**config.mk**
```make
export PLATFORM = asap7
export DESIGN_NAME = m_dac_spi
export DESIGN_NICKNAME = d
export VERILOG_FILES = /design/src/rtl/m_dac_spi.sv
export SDC_FILE = /design/constraint.sdc
export NUM_CORES = 1
export LEC_CHECK = 0
export ABC_AREA = 1
export ABC_CLOCK_PERIOD_IN_PS = 880
export BUFFER_PORTS_ARGS = -buffer_cell BUFx2_ASAP7_75t_R
export CAP_MARGIN = 10
export CELL_PAD_IN_SITES_DETAIL_PLACEMENT = 1
export CELL_PAD_IN_SITES_GLOBAL_PLACEMENT = 1
export CORE_ASPECT_RATIO = 1.5
export CORE_MARGIN = 1.5
export CORE_UTILIZATION = 50
export CORNER = WC
export CTS_CLUSTER_DIAMETER = 10
export DETAILED_ROUTE_END_ITERATION = 12
export HOLD_SLACK_MARGIN = 2.0
export PLACE_DENSITY = 0.95
export SYNTH_ARGS = -nofsm -noshare
export SYNTH_HDL_FRONTEND = slang
export SYNTH_SLANG_ARGS = --single-unit
```
**constraint.sdc**
```tcl
# times in ps, capacitances in fF
create_clock -name CLK30 -period 880 [get_ports CLK30]
set_input_delay 44 -clock CLK30 [delete_from_list [all_inputs] [get_ports CLK30]]
set_output_delay 44 -clock CLK30 [all_outputs]
set_load 10 [all_outputs]
```
**src/rtl/m_dac_spi.sv**
```systemverilog
// SPI serializer for the waveform DAC: takes one word over VALID/READY and shifts it
// MSB-first as a SYNC-framed burst on a divided SCLK, then holds an idle gap.
module m_dac_spi #(
  parameter int DIV   = 8,
  parameter int WIDTH = 16,
  parameter int GAP   = 4
) (
  input  logic             CLK30,
  input  logic             RST,
  input  logic [WIDTH-1:0] DATA,
  input  logic             VALID,
  output logic             READY,
  output logic             SCLK,
  output logic             SDIN,
  output logic             SYNC,
  output logic             DONE
);

  localparam int HW   = $clog2(DIV + 1);
  localparam int BW   = $clog2(WIDTH);
  localparam int GCNT = 2 * GAP * DIV;
  localparam int GW   = $clog2(GCNT + 1);

  typedef enum logic [1:0] {
    S_IDLE,
    S_SHIFT,
    S_GAP
  } state_t;

  state_t           state_q, state_d;
  logic [HW-1:0]    h_q, h_d;
  logic [BW-1:0]    b_q, b_d;
  logic [GW-1:0]    g_q, g_d;
  logic [WIDTH-2:0] shift_q, shift_d;
  logic             sclk_q, sclk_d;
  logic             sdin_q, sdin_d;
  logic             sync_q, sync_d;
  logic             ready_q, ready_d;
  logic             done_q, done_d;

  always_comb begin
    state_d = state_q;
    h_d     = h_q;
    b_d     = b_q;
    g_d     = g_q;
    shift_d = shift_q;
    sclk_d  = sclk_q;
    sdin_d  = sdin_q;
    sync_d  = sync_q;
    ready_d = 1'b0;
    done_d  = 1'b0;
    case (state_q)
      S_IDLE: begin
        ready_d = 1'b1;
        sclk_d  = 1'b1;
        sync_d  = 1'b1;
        sdin_d  = 1'b0;
        if (VALID && ready_q) begin
          // MSB goes straight to SDIN; the remaining bits wait in the shifter
          shift_d = DATA[WIDTH-2:0];
          sdin_d  = DATA[WIDTH-1];
          sync_d  = 1'b0;
          ready_d = 1'b0;
          h_d     = '0;
          b_d     = '0;
          state_d = S_SHIFT;
        end
      end
      S_SHIFT: begin
        sync_d = 1'b0;
        if (h_q == HW'(DIV - 1)) begin
          h_d    = '0;
          sclk_d = ~sclk_q;
          if (!sclk_q) begin
            if (b_q == BW'(WIDTH - 1)) begin
              sync_d  = 1'b1;
              sclk_d  = 1'b1;
              sdin_d  = 1'b0;
              done_d  = 1'b1;
              g_d     = '0;
              state_d = S_GAP;
            end else begin
              b_d     = b_q + 1'b1;
              sdin_d  = shift_q[WIDTH-2];
              shift_d = {shift_q[WIDTH-3:0], 1'b0};
            end
          end
        end else begin
          h_d = h_q + 1'b1;
        end
      end
      S_GAP: begin
        sync_d = 1'b1;
        sclk_d = 1'b1;
        sdin_d = 1'b0;
        if (g_q == GW'(GCNT - 1)) begin
          ready_d = 1'b1;
          state_d = S_IDLE;
        end else begin
          g_d = g_q + 1'b1;
        end
      end
      default: state_d = S_IDLE;
    endcase
  end

  always_ff @(posedge CLK30) begin
    if (RST) begin
      state_q <= S_IDLE;
      h_q     <= '0;
      b_q     <= '0;
      g_q     <= '0;
      sclk_q  <= 1'b1;
      sdin_q  <= 1'b0;
      sync_q  <= 1'b1;
      ready_q <= 1'b0;
      done_q  <= 1'b0;
    end else begin
      state_q <= state_d;
      h_q     <= h_d;
      b_q     <= b_d;
      g_q     <= g_d;
      sclk_q  <= sclk_d;
      sdin_q  <= sdin_d;
      sync_q  <= sync_d;
      ready_q <= ready_d;
      done_q  <= done_d;
    end
  end

  // Sample payload needs no reset: it is always reloaded before use
  always_ff @(posedge CLK30) begin
    shift_q <= shift_d;
  end

  assign READY = ready_q;
  assign SCLK  = sclk_q;
  assign SDIN  = sdin_q;
  assign SYNC  = sync_q;
  assign DONE  = done_q;

endmodule

```
==> results of run 1 <==
## cell usage after synthesis (all sizes together)
| cell | n |
|---|---|
| NAND2 | 21 |
| OR3 | 1 |
| AND5 | 1 |
| BUF | 13 |
| OA211 | 1 |
| OAI21 | 29 |
| AOI21 | 14 |
| OA21 | 8 |
| AND4 | 1 |
| XOR2 | 3 |
| NOR2 | 38 |
| AND2 | 8 |
| NOR3 | 1 |
| DFFHQN | 37 |
| NAND3 | 5 |
| AO21 | 32 |
| AND3 | 5 |
| INV | 27 |
## power groups by stage
stage | clock, W | sequential, W | combinational [W]
2_1_floorplan | 0 | 0.0000741 | 0.000125
3_3_place_gp | 0 | 0.0000765 | 0.000119
3_5_place_dp | 0 | 0.0000768 | 0.000121
4_1_cts | 0.0000291 | 0.0000749 | 0.000121
5_1_grt | 0.0000305 | 0.0000759 | 0.000127
6_report | 0.0000288 | 0.0000747 | 0.000120
## cell type report
class	count	share of cell area
Multi-Input combinational cell	168	0.507
Clock inverter	1	0.00212
Tap cell	70	0.0594
Clock buffer	7	0.0268
Sequential cell	37	0.314
Inverter	27	0.0369
Timing Repair Buffer	25	0.0531
## stage by stage
| stage | instance area (um2) | hold slack, ps |
|---|---|---|
| floorplan | 31.0 | 57.2 |
| CTS | 34.3 | 8.09 |
| global placement | 33.3 | 80.5 |
| global route | 34.3 | 2.97 |
| detailed placement | 33.3 | 80.0 |
| finish | 34.3 | 8.37 |
## how the worst max path moves through the flow
stage,endpoint,from,cells after the start
floorplan,shift_q[14]$_DFFE_PP_,state_q[0]$_SDFFE_PP0P_,8
CTS,SYNC$_SDFFE_PP1P_,state_q[1]$_SDFFE_PP0P_,7
detailed placement,SYNC$_SDFFE_PP1P_,state_q[1]$_SDFFE_PP0P_,7
global route,SYNC$_SDFFE_PP1P_,state_q[1]$_SDFFE_PP0P_,7
finish,SYNC$_SDFFE_PP1P_,state_q[1]$_SDFFE_PP0P_,7
global placement,SYNC$_SDFFE_PP1P_,state_q[1]$_SDFFE_PP0P_,7
## worst min-delay path, delay by kind of cell
kind                   cells  cell delay (ps)
AO/OA/AOI/OAI              2               36
buffers and inverters      1               24
AND/OR/NAND/NOR            1               14
## state kept, by name (all words and copies together) (netlist names)
register	flops
shift_q	15
g_q	7
b_q	4
h_q	4
state_q	2
DONE	1
READY	1
SCLK	1
SDIN	1
SYNC	1
## per-layer routing
layer / vias up / routed length, um / GRT usage
M1: 834 / - / -
M4: 12 / 27 / 0.0186
M3: 54 / 305 / 0.135
M6: 0 / 0 / 0
M5: 0 / 11 / 0.0144
M2: 1092 / 206 / 0.118
M7: - / 0 / 0
## what timing repair did
action	4_1_cts	5_1_grt
resized for setup	0	0
endpoints found under the setup margin	0	0
endpoints found under the hold margin	1	0
hold buffers	1	0
## kinds of logic (layout without fill, tap and decap cells)
family,count (synthesis),count (layout),share of synthesized area
compound gates,84,84,0.285
simple gates,81,81,0.261
buf+inv,40,60,0.0907
flops,37,37,0.348
xor+xnor,3,3,0.0155
==> flow_metrics.py, run 1 <==
metrics = {
    "synthesis": {
        "avgSynthCellArea_um2": 0.127,
        "ys_warn_count": 1,
        "synth.top_cell.area_share": 0.348,
        "synth.area.top_cells": "DFFHQNx1 (35%), OAI21x1 (11%), NOR2x1 (9.6%), AO21x1 (7.3%), AOI21x1 (5.3%)",
        "synth_cells": 245,
        "synth-seq-cells": 37,
        "synth_nets": 264,
        "netlist_area_um2": 31.0,
        "synth_top_area_cell": "DFFHQNx1",
        "synth_cell_types": 28,
        "yosysSeqAreaShare": 0.348,
    },
    "placement": {
        "dp_hpwl_um": 408,
        "placedCellCount": 326,
        "post-place-ws_ps": 364,
        "portBuffers": 23,
        "gp_congestion": 0.514,
    },
    "cells_and_area": {
        "fillers": 446,
        "antenna_cells": 0,
        "fin_util": 0.570,
        "seq_area_um2": 10.8,
        "layout-drive-gt1-share": 0.268,
        "layout_common_cells": "DFFHQNx1 (37), NOR2x1 (34), BUFx2 (30), OAI21x1 (29), AO21x1 (26)",
        "fin_cells": 335,
        "areaGrowthSynthToFinish_pct": 10.7,
        "nets": 283,
        "multi_input_comb_area_um2": 17.4,
        "layout.cells.most_common": "DFFHQNx1",
    },
    "drt": {
        "wl_per_cell_um": 1.64,
        "route.antenna.remaining_nets": 0,
        "vias": 1992,
        "drc_errors": 0,
        "wl_um": 551,
        "firstDrtPassIters": 2,
        "viasPerCell": 5.95,
        "drt-initial-drc-count": 21,
    },
    "worst_setup_path": {
        "cp_slowest_stage_delay_ps": 147,
        "cp_top_family": "simple AND/OR/NAND/NOR gates",
        "cp_max_fo": 33,
        "r2r_cells": 7,
        "worstPathCellList": "INVx2, NOR2x2, NOR2x1, NOR2x1, NAND2x2, AND2x2, OAI21x1",
        "cp_common_cell": "NOR2x1",
        "rrSetupSlack_ps": 350,
        "arrival_ps": 591,
        "critPathLaunchType": "register",
        "end_kind": "register",
        "cp.required_ps": 941,
        "rr_startpoint": "state_q[1]$_SDFFE_PP0P_",
        "r2r-end": "SYNC$_SDFFE_PP1P_",
        "worstSetupPathType": "reg -> reg",
        "slowest_stage": "DFFHQNx1",
        "crit_buf_inv": 1,
    },
    "global_route": {
        "grt_pass1_vias": 2088,
        "grt_max_degree": 34,
        "grt-ovfl-total": 0,
        "grt_pass1_wl_um": 941,
        "track_usage": 0.0599,
    },
    "die": {
        "rows": 35,
        "chipWidth_um": 9.43,
        "die-area_um2": 119,
        "die_h_um": 12.6,
        "start_util": 0.515,
        "core_area_um2": 60.2,
        "io_pins": 24,
    },
    "sta": {
        "setup_viol": 0,
        "rsz0062_at_grt": "no",
        "hold_violations": 0,
        "finalMaxSlewViolations": 0,
        "tns_ps": 0,
        "final.period_utilization": 0.602,
        "tightestPinTransition_ps": 235,
        "relSlewSlack": 0.267,
        "postLayoutSetupSlackWorst_ps": 350,
        "clock.fmax_ghz": 1.89,
        "min_period_ps": 530,
        "fin_worst_skew_ps": 8.59,
    },
    "power": {
        "seq_power_share": 0.334,
        "finalPower_w": 0.000224,
        "ir_worst_vdd_uv": 1490,
        "comb_power_share": 0.538,
        "powerDensity_mw_per_mm2": 6520,
        "netSwitchingFraction": 0.445,
        "leakage_nw": 386,
        "p_int_w": 0.000124,
        "power_frac_clock": 0.129,
        "p_switching_w": 0.0000997,
    },
    "hold_path": {
        "hp-start": "DATA[3]",
        "whs_endpoint": "shift_q[3]$_DFFE_PP_",
        "hold_path.class": "in -> reg",
        "hold-path-cell-count": 4,
    },
    "clocking": {
        "cts_sinks": 37,
        "post-cts-setup-buffers": 0,
        "cts_buffer_depth": 2,
        "htreeDepth": 2,
        "clk_latency_ps": 79,
        "cts_buffers": 5,
        "cts_tree": "done",
        "cts_root_buf": "BUFx2",
        "path_clk_slew_ps": 58,
    },
    "status": {
        "status": "finished clean",
    },
    "flow_run": {
        "drv_cap": 0,
    },
}
(Power assumes the default switching activity.)
==> run 2, diff against run 1 <==
- ABC_AREA: 1 -> 0
- ABC_CLOCK_PERIOD_IN_PS: 880 -> 530
- CORE_UTILIZATION: 50 -> 46
- PLACE_DENSITY: 0.95 -> 0.93
- clock period: 880 -> 530 ps (I/O delays scaled with it)
==> run 2 against run 1 <==
Worst hold slack got worse by 2.5 ps. Worst setup slack got worse by 290 ps. Power fell by 17%. Clock power rose by 28%. Critical path type unchanged.
==> flow_metrics.py, run 2 <==
metrics = {
    "die": {
        "core_area_um2": 57.0,
        "die-area_um2": 115,
        "start_util": 0.476,
        "rows": 34,
        "die_h_um": 12.4,
        "io_pins": 24,
        "chipWidth_um": 9.27,
    },
    "synthesis": {
        "avgSynthCellArea_um2": 0.130,
        "netlist_area_um2": 27.1,
        "synth.area.top_cells": "DFFHQNx1 (40%), AOI21x1 (10%), OA211x2 (7.3%), NAND2x1 (6.5%), AO21x1 (3.9%)",
        "synth_commonest_cells": "DFFHQNx1 (37), AOI21x1 (24), INVx1 (20), NAND2x1 (20), OA211x2 (17)",
        "synth_most_common_cell": "DFFHQNx1",
        "synthArstFlopShare": 0,
        "synth-seq-cells": 37,
        "synth_cell_types": 28,
        "yosysSeqAreaShare": 0.398,
        "synth_top_area_cell": "DFFHQNx1",
        "synth_nets": 228,
        "yosys_most_used_dff": "DFFHQNx1",
        "synth_cells": 209,
        "ys_warn_count": 1,
        "synth.top_cell.area_share": 0.398,
    },
    "sta": {
        "relSlewSlack": 0.550,
        "final.period_utilization": 0.879,
        "rsz0062_at_grt": "no",
        "hold_violations": 0,
        "tns_ps": 0,
        "min_period_ps": 466,
        "finalMaxSlewViolations": 0,
        "setup_viol": 0,
        "clock.fmax_ghz": 2.15,
        "tightestPinTransition_ps": 144,
        "fin_worst_skew_ps": 8.77,
    },
    "power": {
        "power_frac_clock": 0.197,
        "finalPower_w": 0.000186,
        "leakage_nw": 357,
        "netSwitchingFraction": 0.308,
        "seq_power_share": 0.557,
        "comb_power_share": 0.246,
        "powerDensity_mw_per_mm2": 5890,
        "ir_worst_vdd_uv": 1150,
        "p_int_w": 0.000129,
        "p_switching_w": 0.0000575,
    },
    "drt": {
        "drt-initial-drc-count": 45,
        "route.antenna.remaining_nets": 0,
        "wl_m2_um": 177,
        "top_layer": "M5",
        "m4WireLength_um": 24,
        "vias": 1947,
        "wl_um": 527,
        "route.m3.wl_um": 294,
        "wl_per_cell_um": 1.67,
        "drc_errors": 0,
        "viasPerCell": 6.18,
        "firstDrtPassIters": 4,
    },
    "worst_setup_path": {
        "r2r-end": "shift_q[0]$_SDFFCE_PP0P_",
        "critPathLaunchType": "register",
        "critical_path.endpoint": "shift_q[0]$_SDFFCE_PP0P_",
        "worstSetupPathType": "reg -> reg",
        "cp.required_ps": 590,
        "rrSetupSlack_ps": 64,
        "end_kind": "register",
        "cp_max_fo": 16,
        "r2r_cells": 6,
        "worstSetupStartpoint": "state_q[0]$_SDFFE_PP0P_",
        "rr_startpoint": "state_q[0]$_SDFFE_PP0P_",
        "arrival_ps": 526,
    },
    "global_route": {
        "grt-ovfl-total": 0,
        "grt_max_degree": 35,
        "track_usage": 0.0581,
        "grt_pass1_vias": 1972,
        "grt_pass1_wl_um": 865,
    },
    "clocking": {
        "cts_resized": 0,
        "htreeDepth": 2,
        "path_clk_slew_ps": 54,
        "cts_sinks": 37,
        "cts_buffer_depth": 2,
        "clk_latency_ps": 80,
        "cts_root_buf": "BUFx2",
        "cts_buffers": 5,
        "cts_tree": "done",
    },
    "cells_and_area": {
        "layout_common_cells": "BUFx2 (49), DFFHQNx1 (37), AOI21x1 (24), INVx1 (20), NAND2x1 (20)",
        "layout-drive-gt1-share": 0.364,
        "antenna_cells": 0,
        "areaGrowthSynthToFinish_pct": 16.8,
        "layout.cells.most_common": "BUFx2",
        "top_register": "shift_q",
        "largestRegisters": "shift_q (15), g_q (7)",
        "largest_register_ffs": 15,
        "nets": 265,
    },
    "placement": {
        "portBuffers": 23,
        "gp_congestion": 0.514,
        "dp_hpwl_um": 398,
    },
    "hold_path": {
        "hold_path.class": "in -> reg",
    },
    "status": {
        "status": "finished clean",
    },
    "flow_run": {
        "drv_cap": 0,
    },
}
run 2: cell count changes in the layout (fill, tap and decap cells not counted), moves of 10 or more:
cell     delta
OAI21x1    -28
NOR2x1     -30
BUFx2      +19
OA211x2    +16
AOI21x1    +10
AO21x1     -14
run 2: worst min-delay path by stage:
stage / from / end / slack (ps) / cells past startpoint
after global routing: DATA[7] / shift_q[7]$_DFFE_PP_ / 4 / 4
after CTS: VALID / READY$_SDFF_PP0_ / 2 / 3
final: DATA[7] / shift_q[7]$_DFFE_PP_ / 6 / 4
after floorplan: DATA[0] / shift_q[0]$_SDFFCE_PP0P_ / 55 / 2
after global placement: shift_q[3]$_DFFE_PP_ / shift_q[3]$_DFFE_PP_ / 76 / 1
after detailed placement: shift_q[3]$_DFFE_PP_ / shift_q[3]$_DFFE_PP_ / 77 / 1
run 2: worst max-delay path, cell delays in order, from the launching register on:
cell	delay (ps)
DFFHQNx1	139
NAND2x1	59
AO21x1	46
AND4x1	66
BUFx2	64
AND3x1	45
AO21x1	25
run 2: what timing repair did:
item,CTS,global route
setup buffers,0,0
endpoints found under the hold margin,14,6
hold buffers,11,6
run 2: kinds of logic after synthesis:
family,count (synthesis),synth area share
buffers and inverters,37,0.0903
flip-flops,37,0.398
AND/OR/NAND/NOR,66,0.226
AO/OA/AOI/OAI,69,0.286
run 2: final cells by class:
cell class	count	area (um2)
clock inverter	2	0.146
fill	409	25.3
sequential	37	10.8
tap	68	1.98
clock buffer	6	0.569
inverter	22	1.02
timing repair buffer	45	3.30
multi-input combinational	135	13.9
run 2: power by group through the flow:
stage,sequential (W),combinational (W),clock (W)
2_1_floorplan,0.000105,0.0000389,0
3_3_place_gp,0.000107,0.0000435,0
3_5_place_dp,0.000107,0.0000444,0
4_1_cts,0.000104,0.0000456,0.0000372
5_1_grt,0.000105,0.0000484,0.0000395
6_report,0.000104,0.0000459,0.0000368
run 2: metal layers:
layer,track usage,vias to the layer above
M1,-,813
M2,0.103,1046
M3,0.136,63
M4,0.0158,25
M5,0.0260,0
M6,0,0
M7,0,-
run 2: stage by stage:
step                utilization  worst slack (ps)  std cells  hold WS (ps)  area [um2]
floorplan                     -              82.7        209          54.6        27.1
global placement          0.521              83.3        290          75.6        29.7
detailed placement        0.521              75.6        290          76.9        29.7
CTS                       0.548              68.2        309          2.31        31.2
global route              0.556              50.8        315          4.18        31.7
finish                    0.556              64.1        315          5.87        31.7
==> run 3, diff against run 2 <==
- ABC_CLOCK_PERIOD_IN_PS: 530 -> 521
- clock period: 530 -> 521 ps (I/O delays scaled with it)
==> run 3 against run 2 <==
Via count rose by 0.67%. Design area shrank 0.51%. Maximum frequency decreased by 0.72%. Worst hold slack improved by 1.9 ps.
==> flow_metrics.py, run 3 (same netlist as run 2, synthesis figures left out) <==
metrics = {
    "status": {
        "status": "finished clean",
    },
    "sta": {
        "tns_ps": 0,
        "clock.fmax_ghz": 2.13,
        "tightestPinTransition_ps": 151,
        "hold_violations": 0,
        "finalMaxSlewViolations": 0,
        "min_period_ps": 469,
        "relSlewSlack": 0.527,
        "fin_worst_skew_ps": 9.99,
        "final.period_utilization": 0.901,
        "setup_viol": 0,
        "postLayoutSetupSlackWorst_ps": 51.7,
        "rsz0062_at_grt": "no",
    },
    "clocking": {
        "cts_buffers": 5,
        "cts_sinks": 37,
        "cts_root_buf": "BUFx2",
        "cts_tree": "done",
        "path_clk_slew_ps": 55,
        "htreeDepth": 2,
        "cts_buffer_depth": 2,
        "clk_latency_ps": 79,
        "cts_resized": 0,
        "post-cts-setup-buffers": 0,
    },
    "cells_and_area": {
        "largest_register_ffs": 15,
        "layout_common_cells": "BUFx2 (46), DFFHQNx1 (37), AOI21x1 (24), INVx1 (20), NAND2x1 (20)",
        "layout.cells.most_common": "BUFx2",
        "areaGrowthSynthToFinish_pct": 16.2,
        "fin_area_um2": 31.5,
        "layout-drive-gt1-share": 0.354,
        "antenna_cells": 0,
        "top_register": "shift_q",
        "fin_util": 0.553,
        "fin_cells": 311,
        "largestRegisters": "shift_q (15), g_q (7)",
        "nets": 261,
    },
    "drt": {
        "firstDrtPassIters": 2,
        "drt-initial-drc-count": 65,
        "vias": 1960,
        "drc_errors": 0,
        "wl_um": 524,
        "route.antenna.remaining_nets": 0,
        "viasPerCell": 6.30,
        "wl_per_cell_um": 1.68,
    },
    "die": {
        "core_area_um2": 57.0,
        "io_pins": 24,
        "die_h_um": 12.4,
        "die-area_um2": 115,
        "rows": 34,
        "chipWidth_um": 9.27,
        "start_util": 0.476,
    },
    "global_route": {
        "grt_pass1_vias": 1960,
        "track_usage": 0.0573,
        "grt_pass1_wl_um": 868,
        "grt-ovfl-total": 0,
        "grt_max_degree": 35,
    },
    "placement": {
        "placed_area_um2": 29.8,
        "gp_congestion": 0.510,
        "portBuffers": 23,
        "placedCellCount": 291,
        "post-place-ws_ps": 65.9,
        "dp_hpwl_um": 387,
    },
    "worst_setup_path": {
        "worstSetupPathType": "reg -> reg",
        "arrival_ps": 527,
        "cp.required_ps": 579,
        "critPathLaunchType": "register",
        "worstSetupStartpoint": "state_q[0]$_SDFFE_PP0P_",
        "end_kind": "register",
        "cp_max_fo": 16,
        "rr_startpoint": "state_q[0]$_SDFFE_PP0P_",
    },
    "power": {
        "powerDensity_mw_per_mm2": 6190,
        "leakage_nw": 356,
        "ir_worst_vdd_uv": 1190,
    },
    "flow_run": {
        "drv_cap": 0,
    },
    "hold_path": {
        "hp-start": "DATA[1]",
        "hold_path.class": "in -> reg",
    },
}
## run 3: worst max-delay path, stage by stage (launching register included)
cell      delay, ps
DFFHQNx1        132
BUFx2            72
AO211x2          47
AND4x1           60
BUFx2            63
AND3x1           46
AO21x1           26
## run 3: area by class of cell
cell class | instances | area, um2
clock buffer | 8 | 0.846
timing repair buffer | 41 | 3.00
sequential | 37 | 10.8
inverter | 22 | 1.02
multi-input combinational | 135 | 13.9
tap | 68 | 1.98
fill | 428 | 25.5
## run 3: power breakdown
group	switching (W)	internal [W]	leakage, nW
combinational	0.0000253	0.0000214	235
sequential	0.0000113	0.0000939	106
clock	0.0000211	0.0000217	14.1
total	0.0000577	0.000137	356
## run 3: layer usage
metal	up-vias	GRT usage	routed length (um)
M7	-	0	0
M3	60	0.131	287
M2	1071	0.105	187
M1	805	-	-
M4	24	0.0165	21
M6	0	0	0
M5	0	0.0242	27
## run 3: worst paths after layout
check | to | slack, ps | cells past startpoint
hold reg to reg | shift_q[3]$_DFFE_PP_ | 77 | 1
hold / removal | shift_q[1]$_DFFE_PP_ | 8 | 4
setup reg to reg | shift_q[0]$_SDFFCE_PP0P_ | 52 | 6
setup / recovery | shift_q[0]$_SDFFCE_PP0P_ | 52 | 6
## run 3: what timing repair did
action / in CTS / in global routing
endpoints found under the setup margin: 0 / 0
hold buffers: 5 / 7
endpoints found under the hold margin: 10 / 7
## run 3: through the flow
stage / total power, W / hold slack (ps)
floorplan: 0.000147 / 54.2
CTS: 0.000195 / 2.13
global placement: 0.000153 / 76.0
finish: 0.000195 / 7.75
global route: 0.000202 / 2.73
detailed placement: 0.000154 / 76.9
